`config.mk`:
```
export PLATFORM = asap7
export DESIGN_NAME = booth_mult_32
export DESIGN_NICKNAME = d
export VERILOG_FILES = /design/src/rtl/booth_mult_32_pkg.sv /design/src/rtl/booth_step_32.sv /design/src/rtl/csa_32.sv /design/src/rtl/booth_mult_32.sv
export SDC_FILE = /design/constraint.sdc
export NUM_CORES = 1
export LEC_CHECK = 0
export BUFFER_PORTS_ARGS = -buffer_cell BUFx3_ASAP7_75t_R
export CAP_MARGIN = 10
export CORE_MARGIN = 2
export CORE_UTILIZATION = 24
export CORNER = BC
export DETAILED_ROUTE_END_ITERATION = 6
export SLEW_MARGIN = 30
export SYNTH_ARGS = -nofsm -noshare
export SYNTH_HDL_FRONTEND = slang
export SYNTH_SLANG_ARGS = --single-unit
export TNS_END_PERCENT = 30
```
`constraint.sdc`:
```
# times in ps, capacitances in fF
create_clock -name clock -period 560 [get_ports clock]
set_input_delay 28 -clock clock [delete_from_list [all_inputs] [get_ports clock]]
set_output_delay 28 -clock clock [all_outputs]
set_load 1 [all_outputs]
```
`src/rtl/booth_mult_32_pkg.sv`:
```
`default_nettype none
// ============================================================================
// Module      : booth_mult_32_pkg
// Description : Shared types and constants for the sequential Booth
//               multiplier: FSM state encoding, datapath width, iteration
//               counter width and the index of the final iteration.
// Ports       : none (package)
// Revision    : 1.0 - initial release
// ============================================================================
package booth_mult_32_pkg;

  typedef enum logic [1:0] {
    ST_IDLE = 2'b00,
    ST_RUN  = 2'b01,
    ST_DONE = 2'b10
  } mult_state_t;

  localparam int          MULT_WIDTH = 32;
  localparam int          MULT_CNT_W = 5;
  localparam logic [4:0]  MULT_LAST  = 5'd31;

endpackage : booth_mult_32_pkg
`default_nettype wire

```
`src/rtl/booth_step_32.sv`:
```
`default_nettype none
// ============================================================================
// Module      : booth_step_32
// Description : One radix-2 Booth iteration (combinational). Chooses the
//               adder operand/carry for add, subtract or no-op from
//               {lo[0], qm1}, then arithmetically shifts {hi', lo, qm1}
//               right by one, using the adder overflow to recover the true
//               sign of the 33-bit partial sum.
// Ports       : i_hi, i_lo, i_qm1 - current product register
//               i_m               - multiplicand
//               i_sum, i_ovf      - adder result for the selected operation
//               o_b, o_ci         - adder b operand and carry in
//               o_hi, o_lo, o_qm1 - shifted product register
// Revision    : 1.0 - initial release
// ============================================================================
module booth_step_32
  import booth_mult_32_pkg::*;
(
  input  logic [MULT_WIDTH-1:0] i_hi,
  input  logic [MULT_WIDTH-1:0] i_lo,
  input  logic                  i_qm1,
  input  logic [MULT_WIDTH-1:0] i_m,
  input  logic [MULT_WIDTH-1:0] i_sum,
  input  logic                  i_ovf,
  output logic [MULT_WIDTH-1:0] o_b,
  output logic                  o_ci,
  output logic [MULT_WIDTH-1:0] o_hi,
  output logic [MULT_WIDTH-1:0] o_lo,
  output logic                  o_qm1
);

  logic                  w_add;
  logic                  w_sub;
  logic                  w_op;
  logic [MULT_WIDTH-1:0] w_src;
  logic                  w_sign;

  assign w_add = ({i_lo[0], i_qm1} == 2'b01);
  assign w_sub = ({i_lo[0], i_qm1} == 2'b10);
  assign w_op  = w_add | w_sub;

  // Subtraction is hi + ~M + 1.
  assign o_b  = w_sub ? ~i_m : i_m;
  assign o_ci = w_sub;

  assign w_src  = w_op ? i_sum : i_hi;
  // sum[31] ^ ovf is bit 32 of the exact sum, so M = -2^31 still shifts in
  // the correct sign.
  assign w_sign = w_op ? (i_sum[MULT_WIDTH-1] ^ i_ovf) : i_hi[MULT_WIDTH-1];

  assign o_hi  = {w_sign, w_src[MULT_WIDTH-1:1]};
  assign o_lo  = {w_src[0], i_lo[MULT_WIDTH-1:1]};
  assign o_qm1 = i_lo[0];

endmodule : booth_step_32
`default_nettype wire

```
`src/rtl/csa_32.sv`:
```
`default_nettype none
// ============================================================================
// Module      : csa_32
// Description : 32-bit carry-select adder built from four 8-bit blocks. Each
//               block precomputes its sum for carry-in 0 and 1 and the
//               incoming block carry selects between them.
// Ports       : i_a, i_b  - 32-bit addends
//               i_ci      - carry in
//               o_sum     - 32-bit sum
//               o_co      - carry out of bit 31
//               o_ovf     - signed (two's complement) overflow
// Revision    : 1.0 - initial release
// ============================================================================
module csa_32 (
  input  logic [31:0] i_a,
  input  logic [31:0] i_b,
  input  logic        i_ci,
  output logic [31:0] o_sum,
  output logic        o_co,
  output logic        o_ovf
);

  logic [4:0] w_carry;

  assign w_carry[0] = i_ci;

  for (genvar k = 0; k < 4; k++) begin : g_blk
    logic [8:0] w_s0;
    logic [8:0] w_s1;
    assign w_s0 = {1'b0, i_a[8*k +: 8]} + {1'b0, i_b[8*k +: 8]};
    assign w_s1 = w_s0 + 9'd1;
    assign {w_carry[k+1], o_sum[8*k +: 8]} = w_carry[k] ? w_s1 : w_s0;
  end

  assign o_co  = w_carry[4];
  // Operands of equal sign producing a result of the other sign.
  assign o_ovf = (i_a[31] == i_b[31]) && (o_sum[31] != i_a[31]);

endmodule : csa_32
`default_nettype wire

```
`src/rtl/booth_mult_32.sv`:
```
`default_nettype none
// ============================================================================
// Module      : booth_mult_32
// Description : Sequential signed 32x32 radix-2 Booth multiplier, one
//               iteration per clock, all arithmetic through one csa_32.
//               Returns the low product word plus an overflow flag when the
//               64-bit product does not fit in signed 32 bits.
// Ports       : clock, reset     - clock, synchronous active-high reset
//               ctrl_mult        - start strobe (accepted in IDLE/DONE)
//               data_operandA/B  - multiplicand / multiplier
//               data_result      - low 32 bits of product (registered)
//               data_exception   - product overflow (registered)
//               data_resultRDY   - one-cycle result-valid pulse
//               busy             - iteration in progress
// Revision    : 1.0 - initial release
// ============================================================================
module booth_mult_32 #(
  parameter int WIDTH = 32,
  parameter int ITER  = WIDTH
) (
  input  logic        clock,
  input  logic        reset,
  input  logic        ctrl_mult,
  input  logic [31:0] data_operandA,
  input  logic [31:0] data_operandB,
  output logic [31:0] data_result,
  output logic        data_exception,
  output logic        data_resultRDY,
  output logic        busy
);
  import booth_mult_32_pkg::*;

  if (WIDTH != MULT_WIDTH || ITER != WIDTH) begin : g_bad_width
    $error("booth_mult_32 supports only WIDTH = ITER = 32");
  end

  mult_state_t            r_state;
  mult_state_t            w_next_state;
  logic [MULT_CNT_W-1:0]  r_count;
  logic [MULT_WIDTH-1:0]  r_m;
  logic [MULT_WIDTH-1:0]  r_hi;
  logic [MULT_WIDTH-1:0]  r_lo;
  logic                   r_qm1;
  logic [MULT_WIDTH-1:0]  r_result;
  logic                   r_exc;

  logic [MULT_WIDTH-1:0]  w_b;
  logic                   w_ci;
  logic [MULT_WIDTH-1:0]  w_sum;
  logic                   w_ovf;
  logic                   w_unused_co;
  logic [MULT_WIDTH-1:0]  w_nxt_hi;
  logic [MULT_WIDTH-1:0]  w_nxt_lo;
  logic                   w_nxt_qm1;
  logic                   w_accept;
  logic                   w_last;

  csa_32 u_adder (
    .i_a   (r_hi),
    .i_b   (w_b),
    .i_ci  (w_ci),
    .o_sum (w_sum),
    .o_co  (w_unused_co),
    .o_ovf (w_ovf)
  );

  booth_step_32 u_step (
    .i_hi  (r_hi),
    .i_lo  (r_lo),
    .i_qm1 (r_qm1),
    .i_m   (r_m),
    .i_sum (w_sum),
    .i_ovf (w_ovf),
    .o_b   (w_b),
    .o_ci  (w_ci),
    .o_hi  (w_nxt_hi),
    .o_lo  (w_nxt_lo),
    .o_qm1 (w_nxt_qm1)
  );

  assign w_accept = ((r_state == ST_IDLE) || (r_state == ST_DONE)) && ctrl_mult;
  assign w_last   = (r_state == ST_RUN) && (r_count == MULT_LAST);

  // State register
  always_ff @(posedge clock) begin
    if (reset) begin
      r_state <= ST_IDLE;
    end else begin
      r_state <= w_next_state;
    end
  end

  // Next-state logic
  always_comb begin
    w_next_state = r_state;
    case (r_state)
      ST_IDLE: if (ctrl_mult) w_next_state = ST_RUN;
      ST_RUN:  if (r_count == MULT_LAST) w_next_state = ST_DONE;
      ST_DONE: w_next_state = ctrl_mult ? ST_RUN : ST_IDLE;
      default: w_next_state = ST_IDLE;
    endcase
  end

  // Output decode
  always_comb begin
    busy           = (r_state == ST_RUN);
    data_resultRDY = (r_state == ST_DONE);
  end

  // Datapath
  always_ff @(posedge clock) begin
    if (reset) begin
      r_count  <= '0;
      r_m      <= '0;
      r_hi     <= '0;
      r_lo     <= '0;
      r_qm1    <= 1'b0;
      r_result <= '0;
      r_exc    <= 1'b0;
    end else if (w_accept) begin
      r_count <= '0;
      r_m     <= data_operandA;
      r_hi    <= '0;
      r_lo    <= data_operandB;
      r_qm1   <= 1'b0;
    end else if (r_state == ST_RUN) begin
      r_hi    <= w_nxt_hi;
      r_lo    <= w_nxt_lo;
      r_qm1   <= w_nxt_qm1;
      r_count <= r_count + 1'b1;
      if (w_last) begin
        // Product fits iff the high word is pure sign extension of the low.
        r_result <= w_nxt_lo;
        r_exc    <= (w_nxt_hi != {MULT_WIDTH{w_nxt_lo[MULT_WIDTH-1]}});
      end
    end
  end

  assign data_result    = r_result;
  assign data_exception = r_exc;

endmodule : booth_mult_32
`default_nettype wire

```
# ---- Word-level counts from Yosys, hierarchy flattened
# Cells that the tools add are included.
dict set report classes {
  n_addsub 9
  eq_ne 10
  muxes 13
  n_bitwise 4
  n_reduce_logical 9
}
# op n
set ops {}
lappend ops {{32-bit two-way mux} 4}
lappend ops {{32-bit != test} 1}
lappend ops {{32-bit inverter} 1}
lappend ops {{8-bit by 8-bit adder with 9-bit output} 3}
lappend ops {{9-bit by 1-bit adder with 9-bit output, second input constant} 3}
lappend ops {{9-bit two-way mux} 3}
lappend ops {{8-bit by 1-bit adder with 8-bit output, second input constant} 1}
lappend ops {{8-bit adder} 1}
lappend ops {{8-bit two-way mux} 1}
lappend ops {{2-bit case mux with 3 select lines} 1}
lappend ops {{5-bit by 1-bit adder with 5-bit output, second input constant} 1}
lappend ops {{5-bit equality test, second input constant} 1}
lappend ops {{2-bit by 1-bit equality test with 1-bit output, second input constant} 2}
lappend ops {{2-bit equality test, second input constant} 2}
lappend ops {{2-bit two-way mux} 2}
lappend ops {{1-bit logical AND} 3}
lappend ops {{3-bit AND reduction} 1}
lappend ops {{2-bit logical NOT} 1}
lappend ops {{1-bit two-way mux} 2}
lappend ops {{2-bit by 1-bit != test with 1-bit output, second input constant} 1}
lappend ops {{2-bit != test, second input constant} 1}
lappend ops {{2-bit AND reduction} 1}
lappend ops {{2-bit nonzero test} 1}
lappend ops {{2-bit OR reduction} 1}
lappend ops {{6 further kinds} 6}
dict set report totals {
  reg_bits 137
  input_bits 67
  output_inout_bits 35
  wordCells 53
}

# ---- Longest topological paths before layout
# Gate-level depths: netlist of run 1.
dict set report logic_depth {
  ltp_word 13
  ltp_mapped 26
  ltp_nobuf 21
}

# ---- Modules after synthesis
# From an unflattened synthesis of run 1, not the netlist that was laid out.
dict set report hier_totals {
  cells_unflattened 1109
  area_unflattened_um2 137.737
}
# mod instances cells_each area_each_um2
set modules_own_cells {}
lappend modules_own_cells {booth_mult_32 1 634 83.762}
lappend modules_own_cells {csa_32 1 330 39.162}
lappend modules_own_cells {booth_step_32 1 145 14.813}

# ---- Worst setup path after synthesis of run 1
# No wires, ideal clock.
dict set report synth_timing {
  path_type {register to register}
  start {reg r_lo[0]}
  end {reg r_exc (netlist: data_exception)}
  setup_time_ps 8.4
  arrival_time_ps 611.5
  t_required_ps 551.6
  path_slack_ps -60.0
  stages_incl_launch_ff 27
  path_buffers 5
  period_less_slack_ps 620.0
  cell_sequence {DFFHQNx1 INVx2 BUFx6f NAND2x2 BUFx2 BUFx2 XNOR2x2 OR2x2 AND2x2 OA22x2 AO221x1 OR2x2 AO21x1 OA211x2 FAx1 FAx1 INVx1 FAx1 OR4x1 BUFx2 OAI22x1 AO21x2 BUFx4f AO211x2 AND4x1 AOI22x1 OA31x2}
}
dict set report synth_between {
  elab_chain_len 13
  elab_cells_between_ends 23
}
# item line_no
set synth_rtl {}
lappend synth_rtl {{start: declaration} booth_mult_32.sv:42} ;# logic [MULT_WIDTH-1:0] r_lo;
lappend synth_rtl {{start signal: assignment} booth_mult_32.sv:124} ;# r_lo <= data_operandB;
lappend synth_rtl {{start signal: assignment} booth_mult_32.sv:128} ;# r_lo <= w_nxt_lo;
lappend synth_rtl {{2-bit equality test} booth_step_32.sv:39} ;# assign w_sub = ({i_lo[0], i_qm1} == 2'b10);
lappend synth_rtl {{32-bit two-way mux} booth_step_32.sv:43} ;# assign o_b = w_sub ? ~i_m : i_m;
lappend synth_rtl {{8-bit by 8-bit adder with 9-bit output} csa_32.sv:30} ;# assign w_s0 = {1'b0, i_a[8*k +: 8]} + {1'b0, i_b[8*k +: 8]};
lappend synth_rtl {{9-bit by 1-bit adder with 9-bit output} csa_32.sv:31} ;# assign w_s1 = w_s0 + 9'd1;
lappend synth_rtl {{9-bit two-way mux (3 in a row)} csa_32.sv:32} ;# assign {w_carry[k+1], o_sum[8*k +: 8]} = w_carry[k] ? w_s1 : w_s0;
lappend synth_rtl {{8-bit two-way mux} csa_32.sv:32}
lappend synth_rtl {{1-bit != test} csa_32.sv:37} ;# assign o_ovf = (i_a[31] == i_b[31]) && (o_sum[31] != i_a[31]);
lappend synth_rtl {{1-bit logical AND} csa_32.sv:37}
lappend synth_rtl {{1-bit bitwise XOR} booth_step_32.sv:49} ;# assign w_sign = w_op ? (i_sum[MULT_WIDTH-1] ^ i_ovf) : i_hi[MULT_WIDTH-1];
lappend synth_rtl {{1-bit two-way mux} booth_step_32.sv:49}
lappend synth_rtl {{32-bit != test *} booth_mult_32.sv:134} ;# r_exc <= (w_nxt_hi != {MULT_WIDTH{w_nxt_lo[MULT_WIDTH-1]}});
lappend synth_rtl {{end signal: assignment} booth_mult_32.sv:134}
lappend synth_rtl {{end: declaration} booth_mult_32.sv:45} ;# logic r_exc;
# Mark *: on every way between the ends. The rest lies on a longest branch, timed or not.
# A chain may end at the register's enable or synchronous reset.

# ---- Worst setup path in the final report of run 1
# Same ends and word-level chain as after synthesis.

==> results of run 1 <==
worst max-delay path: cells and delay by family, from the launching register on:
family,cells,cell delay (ps)
compound gates,8,161
fa+ha+maj,3,108
xor+xnor,1,29
buf+inv,3,49
simple gates,7,147
flops,1,41
final cells by class:
class | instances | area (µm²)
clock inverter | 12 | 1.68
clock buffer | 20 | 6.09
multi-input combinational | 884 | 100
inverter | 127 | 5.66
sequential | 137 | 39.9
timing repair buffer | 242 | 20.1
tap | 233 | 6.79
fill | 2776 | 453
cells in the final DEF, fill, tap and decap left out, types with 5 or more instances in the layout:
master / instances
OA211x2: 155
DFFHQNx1: 137
NAND2x1: 130
BUFx3: 123
INVx1: 122
BUFx2: 114
AO21x1: 94
AND2x2: 64
AND3x1: 53
XNOR2x2: 49
OR3x1: 36
OR2x2: 28
NOR2x1: 24
OA21x2: 24
OR4x1: 24
XOR2x2: 22
AND4x1: 20
AO221x1: 19
BUFx16f: 18
AOI211x1: 15
AO211x2: 15
AOI21x1: 14
FAx1: 14
OAI21x1: 11
OA31x2: 10
NAND3x1: 8
OAI22x1: 7
AND5x1: 7
AOI221x1: 6
OA22x2: 5
NOR3x1: 5
cells by family (layout without fill, tap and decap cells):
family | count (synthesis) | in the layout
flip-flops | 137 | 137
XOR/XNOR | 71 | 71
adder cells (fa/ha/maj) | 15 | 15
buffers and inverters | 227 | 401
AO/OA/AOI/OAI | 389 | 389
AND/OR/NAND/NOR | 409 | 409
flip-flops by register name, indices dropped and copies added, names as in the netlist:
register	count
r_state	2
r_qm1	1
r_count	5
r_lo	32
r_hi	32
r_m	32
data_exception	1
data_result	32
path summary, 6_finish.rpt:
kind,slack (ps),cells past startpoint,end,start
setup / recovery,16,22,data_exception,r_lo[0]
hold / removal,4,4,r_lo[0],data_operandB[0]
setup reg to reg,16,22,data_exception,r_lo[0]
hold reg to reg,43,1,r_hi[30],r_hi[30]
layer usage:
layer	GRT usage, %	up-vias	routed length [µm]
M1	-	4714	-
M2	11.6	6737	1540
M3	11.2	621	1960
M4	1.59	94	292
M5	1.30	0	91
M6	0	0	0
M7	0	-	0
report_power, final:
| group | internal [W] | switching (W) |
|---|---|---|
| combinational | 0.000249 | 0.000239 |
| clock | 0.000330 | 0.000205 |
| sequential | 0.000399 | 0.0000273 |
| total | 0.000979 | 0.000472 |
what timing repair did:
| item | CTS | global route |
|---|---|---|
| setup buffers | 0 | 2 |
| endpoints found under the setup margin | 0 | 1 |
| gates resized for setup | 0 | 1 |
| hold buffers | 103 | 11 |
| endpoints found under the hold margin | 59 | 11 |
per-stage QoR:
step	setup TNS [ps]	area, µm²	std cells	setup slack, ps	util (%)
after floorplan	-82.4	154	1248	-35.7	-
after global placement	0	164	1505	16.7	25.8
after detailed placement	0	164	1505	7.66	25.8
after CTS	0	179	1640	10.7	28.3
after global routing	0	181	1655	1.34	28.5
final	0	181	1655	16.1	28.5
==> impl_results.md, run 1 <==
- Max-cap violations: 0
- Synth Register Bits: 137
- Top_reg_cell synth: DFFHQNx1
- NumNets Final: 1490
- Mapped Cells: 1248
- Total clock sinks: 137
- Crit path cell chain: INVx2 -> NAND2x2 -> XNOR2x2 -> OR2x2 -> AND2x2 -> OA22x2 -> AO221x1 -> OR2x2 -> AO21x1 -> OA211x2 -> FAx1 -> FAx1 -> INVx1 -> FAx1 -> BUFx3 -> OR4x1 -> AO211x2 -> AO221x1 -> AND4x1 -> AND5x1 -> AOI22x1 -> OA31x2
- Unrepaired setup endpoints after global routing: false
- Maximum vdd drop: between 3 and 4 mV
- Drt pass-1 iters: 4
- Number of core rows: 93
- Syn Nets: 1329
- CP peak stage delay: 60 ps
- All-Layer GR Usage: 5.32%
- Root Buffer: BUFx8
- Final setup violation count: 0
- Synth warn: 1
- Height of the die: 29.3 µm
- Static Leak: 122 nW
- Period utilization: 97.1%
- RePlAce Congestion: 0.561
- Synth top cells by count: 155 x OA211x2, 137 x DFFHQNx1, 132 x NAND2x1, 124 x INVx1, 94 x AO21x1
- Top cells by area, synth: DFFHQNx1 26%, OA211x2 12%, NAND2x1 7.5%
- Synthesized-area fraction occupied by adder cells: 1.94%
- Drt via density: 7.35
- DP HPWL: 2.72 mm
- Port buffer count: 101
- CP Class: flip-flop to flip-flop
- Most used cell along the critical path: FAx1
- Largest net degree at the start of global routing: 97
- Vias in the first global route: 11.0k
- Status: finished, final reports clean
- Chip Width: 29.3 µm
- Main combinational cell family by area after synthesis: compound AO/OA/AOI/OAI gates
- Remaining antenna violation count: 0
- Clock Pin Slew Worst Setup and Hold Paths: 11 ps
- Fmax: approximately 1.8 GHz
- Compound-Gate Fraction of Synth Area: a little under a third
- Ports: 102
- WHS: 3.69 ps
- Clock buffer depth: 2
- Drt drc: 0
- XOR/XNOR share of the synthesized area: roughly 7.4%
- Post-synthesis simple-gate area fraction: 24.7%
- Final Critical Period: 544 ps
- Worst path arrival time: 599 ps
- Slew @ Worst Pin: 196 ps
- Ys async rst share: 0%
- Critical path startpoint category: flip-flop
- Synth top area share: 26.0%
- GRT overflow: 0
- Max-slew headroom: 38.8%
- Area delta synth->final: 17.5%
- Total Power: between 0.001 and 0.0015 W
- Worst path slowest cell: FAx1
- Clock Latency Late Sink: 65 ps
- CTS tree: done
- Core box area: between 600 and 700 µm²
- Hold crit path type: input port to flip-flop
- Synth cell types: 48
- Via count: roughly 12k
- Wirelength, routed: 3.88 mm
- Post-synth top area cell: DFFHQNx1
- Antenna diodes: 0
- Top-count cell post-synth: OA211x2
- Initial Util: between 20% and 30%
- Routed len/inst: 2.35 µm
- Syn Area/Cell: around 0.12 µm²
- Slew Limit Fails: 0
- DIE AREA: 859 µm²
- Cts bufs inserted: 17
- Crit Path Max Fanout: 5
- Ratio of cells with drive above 1 in the final layout: 46.8%
- Iter 0 DRT Violations: 305
- PwrDens: between 8000 and 9000 nW/µm²
- Crit. End Element: flip-flop
- WP data required: around 610 ps
- CTS HTree Levels: 4
- Fin. Hold Viols: 0
- Seq/Total Area, Yosys: 26.0%
- Layout Skew: 9.78 ps
- First-pass GRT wire length: 5.93 mm
- Synth Cell Area: 154 µm²
(Power assumes the default switching activity.)
==> run 2: changes to the inputs <==
PLACE_DENSITY_LB_ADDON = 0.12   (was not set)
==> run 2 against run 1 <==
Net effect:
- global-route usage increased by 0.75 points
- non-clock buffer count up 3
- worst setup slack improved by 0.85 ps
- first-iteration DRC count shrank 9.8%
- clock power increased by 5.4%
- hold slack improved by 1.3 ps
- via count decreased by 0.25%
- die area unchanged
- largest cell class unchanged
==> impl_results.md, run 2 (same netlist as run 1, synthesis figures left out) <==
- Root Buffer: BUFx8
- Via count: 12.1k (-0.25%)
- CTS tree: done
- Height of the die: 29.3 µm (unchanged)
- Non-Filler Instances: 1659 (+0.24%)
- Remaining antenna violation count: 0 (unchanged)
- Fin. Hold Viols: 0 (unchanged)
- Drt pass-1 iters: 4 (unchanged)
- DP HPWL: 3.02 mm (+11%)
- CTS HTree Levels: 4 (unchanged)
- Worst path arrival time: 599 ps (about the same)
- Dpl cells: 1506 (+0.066%)
- Port buffer count: 101 (unchanged)
- Status: finished, final reports clean
- CP Class: flip-flop to flip-flop
- Final WS setup: 16.9 ps (+0.855 ps)
- Max-cap violations: 0 (unchanged)
- Fmax: 1.84 GHz (+0.16%)
- Routed len/inst: 2.64 µm (+12%)
- Hold crit path type: input port to flip-flop
- Static Leak: 122 nW (+0.20%)
- RePlAce Congestion: 0.566 (+0.93%)
- Chip Width: 29.3 µm (unchanged)
- Final instance area: 181 µm² (+0.47%)
- Initial Util: 24.3% (unchanged)
- Placed Area: 164 µm² (about the same)
- Iter 0 DRT Violations: 275 (-9.8%)
- GRT overflow: 0 (unchanged)
- Maximum vdd drop: 3.16 mV (+0.90%)
- Clock Latency Late Sink: 64 ps (about the same)
- Layout Skew: 7.56 ps (-2.22 ps)
- Period utilization: 97.0% (-0.15 points)
- Max-slew headroom: 39.7% (+0.90 points)
- Wirelength, routed: 4.37 mm (+13%)
- Ratio of cells with drive above 1 in the final layout: 47.0% (+0.15 points)
- DIE AREA: 859 µm² (unchanged)
- Antenna diodes: 0 (unchanged)
- Total clock sinks: 137 (unchanged)
- Drt drc: 0 (unchanged)
- Total Power: 0.00148 W (+2.3%)
- Unrepaired setup endpoints after global routing: false
- Commonest non-fill, non-tap cell in the layout: OA211x2
- Area delta synth->final: 18.0%
- Critical path startpoint category: flip-flop
- Number of core rows: 93 (unchanged)
- Place WS: 6.66 ps (-0.999 ps)
- PwrDens: 8180 nW/µm² (+1.8%)
- Final setup violation count: 0 (unchanged)
- NumNets Final: 1494 (+0.27%)
- Cts bufs inserted: 17 (unchanged)
- Final Critical Period: 543 ps (-0.855 ps)
- Slew Limit Fails: 0 (unchanged)
- Ports: 102 (unchanged)
- Drt via density: 7.32 (-0.49%)
- Clock buffer depth: 2 (unchanged)
- Slew @ Worst Pin: 193 ps (-2.87 ps)
- Most frequent cells in the layout: 155 x OA211x2, 137 x DFFHQNx1, 130 x NAND2x1
- WHS: 5.03 ps (+1.33 ps)
- First-pass GRT wire length: 6.50 mm (+9.6%)
- WP data required: 616 ps (about the same)
- Largest net degree at the start of global routing: 98 (+1.0%)
- Vias in the first global route: 11.2k (+2.3%)
- Crit. End Element: flip-flop
- Crit Path Max Fanout: 6 (+1)
- Core box area: 633 µm² (unchanged)
- All-Layer GR Usage: 6.07% (+0.75 points)
- Clock Pin Slew Worst Setup and Hold Paths: 11 ps (about the same)
- Filler Cell Count: 3011 (+8.5%)
-- run 2: changes by cell type in the layout (fill, tap and decap cells not counted), sizes merged --
cell     delta
BUF         +3
CKINVDC     +3
INV         -3
AO21        +1
-- run 2: per-stage QoR --
stage	utilization, %	setup TNS (ps)
finish	28.7	0
global route	28.7	0
CTS	28.6	0
detailed placement	25.9	0
global placement	25.9	0
floorplan	-	-82.4
-- run 2: layout make-up --
class	instances	area, µm²	area share (%)
clock inverters	12	2.43	1.34
well taps	233	6.79	3.75
multi-input cells	885	100	55.3
inverters	127	5.67	3.13
flip-flops and latches	137	39.9	22.0
repair buffers	245	19.9	11.0
clock buffers	20	6.30	3.47
-- run 2: power breakdown --
| part | leakage (nW) | internal (W) | switching [W] |
|---|---|---|---|
| logic | 91.9 | 0.000250 | 0.000243 |
| registers | 22.3 | 0.000399 | 0.0000271 |
| clock network | 7.55 | 0.000345 | 0.000219 |
-- run 2: path summary, 6_finish.rpt --
check                         from  slack [ps]              to  cells past startpoint
setup / recovery           r_lo[0]          17  data_exception                     22
hold reg to reg           r_hi[30]          44        r_hi[30]                      1
hold / removal    data_operandB[0]           5         r_lo[0]                      4
setup reg to reg           r_lo[0]          17  data_exception                     22
-- run 2: what timing repair did --
item / 4_1_cts / 5_1_grt
hold buffers: 115 / 1
endpoints found under the setup margin: 0 / 1
gates resized for setup: 0 / 1
endpoints found under the hold margin: 66 / 1
setup buffers: 0 / 4
-- run 2: metal layers --
metal	routed length [µm]	global-route usage [%]
M7	0	0
M6	0	0
M5	120	1.67
M4	219	1.70
M3	2160	12.4
M2	1880	13.7
-- run 2: critical path, stage by stage, from the launching register on --
cell	delay [ps]
DFFHQNx1	41
INVx2	15
NAND2x2	14
XNOR2x2	29
OR2x2	20
AND2x2	16
OA22x2	17
AO221x1	27
OR2x2	20
AO21x1	14
OA211x2	28
FAx1	26
FAx1	21
INVx1	15
FAx1	62
BUFx3	19
OR4x1	20
AO211x2	24
AO221x1	24
AND4x1	24
AND5x1	32
AOI22x1	9
OA31x2	18
==> run 3: changes to the inputs <==
ABC_AREA = 1   (was not set)
CORE_MARGIN = 0.75   (was 2)
==> run 3 against run 2 <==
Net effect:
- first-iteration DRC count fell by 56%
- die area fell by 27%
- sequential share of layout area rose by 2.8 points
- worst setup slack improved by 10 ps
- critical path depth rose by 5
- synthesized cell count fell by 13%
- largest cell class unchanged
==> impl_results.md, run 3 <==
- Grt peak-use layer: M2
- Period utilization: 95.2% (-1.8 points)
- Post CTS Setup Buffer Count: 0 (unchanged)
- Filler Cell Count: 2660 (-12%)
- Drt pass-1 iters: 4 (unchanged)
- M4 Use GR: 2.33% (+0.63 points)
- Core box area: 544 µm² (-14%)
- Clock buffer depth: 2 (unchanged)
- Most used cell along the critical path: NAND2x1
- Worst path arrival time: 582 ps (-17 ps)
- Seq/Total Area, Yosys: 30.2% (+4.2 points)
- Routed len/inst: 2.09 µm (-21%)
- GRT overflow: 0 (unchanged)
- Antenna diodes: 0 (unchanged)
- Largest net degree at the start of global routing: 69 (-30%)
- Syn Area/Cell: 0.123 µm² (-0.47%)
- Synth cell types: 35 (-27%)
- Logic gate share of total power: 29.2% (-4.0 points)
- Final WS setup: 26.9 ps (+10.0 ps)
- Clock Pin Slew Worst Setup and Hold Paths: 11 ps (about the same)
- Synth warn: 1 (unchanged)
- PwrDens: 8920 nW/µm² (+9.1%)
- DP HPWL: 2.18 mm (-28%)
- Most frequent cells in the layout: 177 x INVx1, 142 x NAND2x1, 137 x DFFHQNx1
- WP buf/inv: 5 (+2)
- Static Leak: 105 nW (-14%)
- Unrepaired setup endpoints after global routing: false
- Max-slew headroom: 56.3% (+17 points)
- Top cells by area, synth: DFFHQNx1 30%, NAND2x1 9.5%, AOI21x1 6.3%
- Number of core rows: 86 (-7.5%)
- WP data required: 609 ps (-7 ps)
- Hold crit path type: input port to flip-flop
- Layout Skew: 5.95 ps (-1.60 ps)
- Port buffer count: 101 (unchanged)
- Syn Nets: 1161 (-13%)
- Vias in the first global route: 9334 (-17%)
- Delay-heaviest family, CP: compound AO/OA/AOI/OAI gates
- Commonest non-fill, non-tap cell in the layout: INVx1
- Clock share of power: 41.4% (+3.3 points)
- Switching Share: 31.2% (-1.8 points)
- Drt via density: 6.34 (-13%)
- Synth Cell Area: 132 µm² (-14%)
- CTS tree: done
- Final Critical Period: 533 ps (-10.0 ps)
- Via count: 9319 (-23%)
- Synth top cells by count: 178 x INVx1, 143 x NAND2x1, 137 x DFFHQNx1, 71 x AOI21x1, 68 x AO21x1
- Place WS: 27.8 ps (+21.1 ps)
- Fin. Hold Viols: 0 (unchanged)
- Fmax: 1.88 GHz (+1.9%)
- All-Layer GR Usage: 6.28% (+0.20 points)
- Final setup violation count: 0 (unchanged)
- Max-cap violations: 0 (unchanged)
- Ys async rst share: 0% (unchanged)
- Remaining antenna violation count: 0 (unchanged)
- Total clock sinks: 137 (unchanged)
- Status: finished, final reports clean
- Ratio of cells with drive above 1 in the final layout: 39.5% (-7.5 points)
- Height of the die: 25.0 µm (-15%)
- NumNets Final: 1366 (-8.6%)
- Area delta synth->final: 21.7%
- Top_reg_cell synth: DFFHQNx1
- Sum Neg Setup Slack: 0 ps (unchanged)
- Internal cell power: 0.000988 W (-0.63%)
- Iter 0 DRT Violations: 122 (-56%)
- Crit. End Element: flip-flop
- Reg power frac: 29.4% (+0.7 points)
- RePlAce Congestion: 0.532 (-6.0%)
- Critical path startpoint category: flip-flop
- Chip Width: 25.0 µm (-15%)
- First-pass GRT wire length: 4.83 mm (-26%)
- Synth Register Bits: 137 (unchanged)
- Clock Latency Late Sink: 62 ps (-2 ps)
- Synth top area share: 30.2% (+4.2 points)
- Drt drc: 0 (unchanged)
- Grt M2 use: 13.9% (+0.22 points)
- M3 Usage GRT: 12.7% (+0.30 points)
- CP Class: flip-flop to flip-flop
- Wirelength, routed: 3.08 mm (-30%)
- R2r setup slk: 27 ps (+10 ps)
- DIE AREA: 624 µm² (-27%)
- CP peak stage delay: 59 ps (-4 ps)
- Slew Limit Fails: 0 (unchanged)
- Mapped Cells: 1080 (-13%)
- Root Buffer: BUFx8
- Worst path slowest cell: DFFHQNx1
- Post-synth top area cell: DFFHQNx1
- Ports: 102 (unchanged)
- Slew @ Worst Pin: 140 ps (-53.1 ps)
- Cts bufs inserted: 17 (unchanged)
- Sw power: 0.000448 W (-8.3%)
- Initial Util: 24.3% (+0.054 points)
- Crit Path Max Fanout: 10 (+4)
- CTS HTree Levels: 4 (unchanged)
- Top-count cell post-synth: INVx1
- Maximum vdd drop: 2.71 mV (-14%)
run 3: cell count changes in the layout (fill, tap and decap cells not counted), sizes merged, moves of 35 or more:
cell / previous run / this run
AOI21: 14 / 71
NOR2: 24 / 65
OR3: 37 / 0
AND3: 54 / 14
INV: 134 / 187
OAI21: 11 / 46
OA211: 155 / 58
run 3: stage by stage:
step / instances / utilization (%) / power, W / hold slack, ps / area (µm²)
final: 1470 / 29.6 / 0.00144 / 3.88 / 161
after global routing: 1470 / 29.6 / 0.00149 / 0.547 / 161
after CTS: 1468 / 29.6 / 0.00145 / 0.173 / 161
after detailed placement: 1313 / 26.4 / 0.000837 / 36.3 / 143
after global placement: 1311 / 26.2 / 0.000839 / 36.1 / 143
after floorplan: 1080 / - / 0.000789 / 30.8 / 132
run 3: layer usage:
metal	up-vias	wire [µm]	part of all wire, %
M4	75	151	4.9
M2	5133	1350	44
M3	233	1510	49
M6	0	0	0
M1	3878	-	-
M7	-	0	0
M5	0	68	2.2
run 3: path summary, 6_finish.rpt:
path | depth (start not counted) | endpoint | start
worst max-delay path | 27 | data_exception | r_lo[0]
worst min-delay path | 5 | r_m[13] | data_operandA[13]
worst min register to register | 1 | r_count[1] | r_count[1]
worst max register to register | 27 | data_exception | r_lo[0]
run 3: tightest hold or removal path, delay by kind of cell:
family,cells,cell delay [ps]
AOI/OAI and AO/OA,2,14
buffers and inverters,3,34
run 3: logic make-up (layout without fill, tap and decap cells):
group           count (synthesis)  count (layout)  synth area share, %
compound gates                332             332                 29.1
xor+xnor                       64              64                 7.79
fa+ha+maj                      16              16                 2.36
buf+inv                       239             457                 9.82
flops                         137             137                 30.2
simple gates                  292             292                 20.7
run 3: repair_timing:
action	in CTS	in global routing
hold buffers	123	2
resized for setup	0	0
hold endpoints to repair	62	2
run 3: power groups by stage:
stage,logic [W],clock network [W],registers [W]
detailed placement,0.000404,0,0.000433
global placement,0.000406,0,0.000433
global route,0.000443,0.000621,0.000424
CTS,0.000424,0.000606,0.000423
floorplan,0.000360,0,0.000430
finish,0.000419,0.000595,0.000423
run 3: layout make-up:
| class | instances | area (µm²) | area share [%] |
|---|---|---|---|
| Multi-Input combinational cell | 704 | 79.5 | 49.4 |
| Sequential cell | 137 | 39.9 | 24.8 |
| Timing Repair Buffer | 244 | 20.0 | 12.4 |
| Inverter | 181 | 8.14 | 5.05 |
| Clock buffer | 25 | 7.55 | 4.69 |
| Tap cell | 172 | 5.02 | 3.11 |
| Clock inverter | 7 | 0.919 | 0.570 |
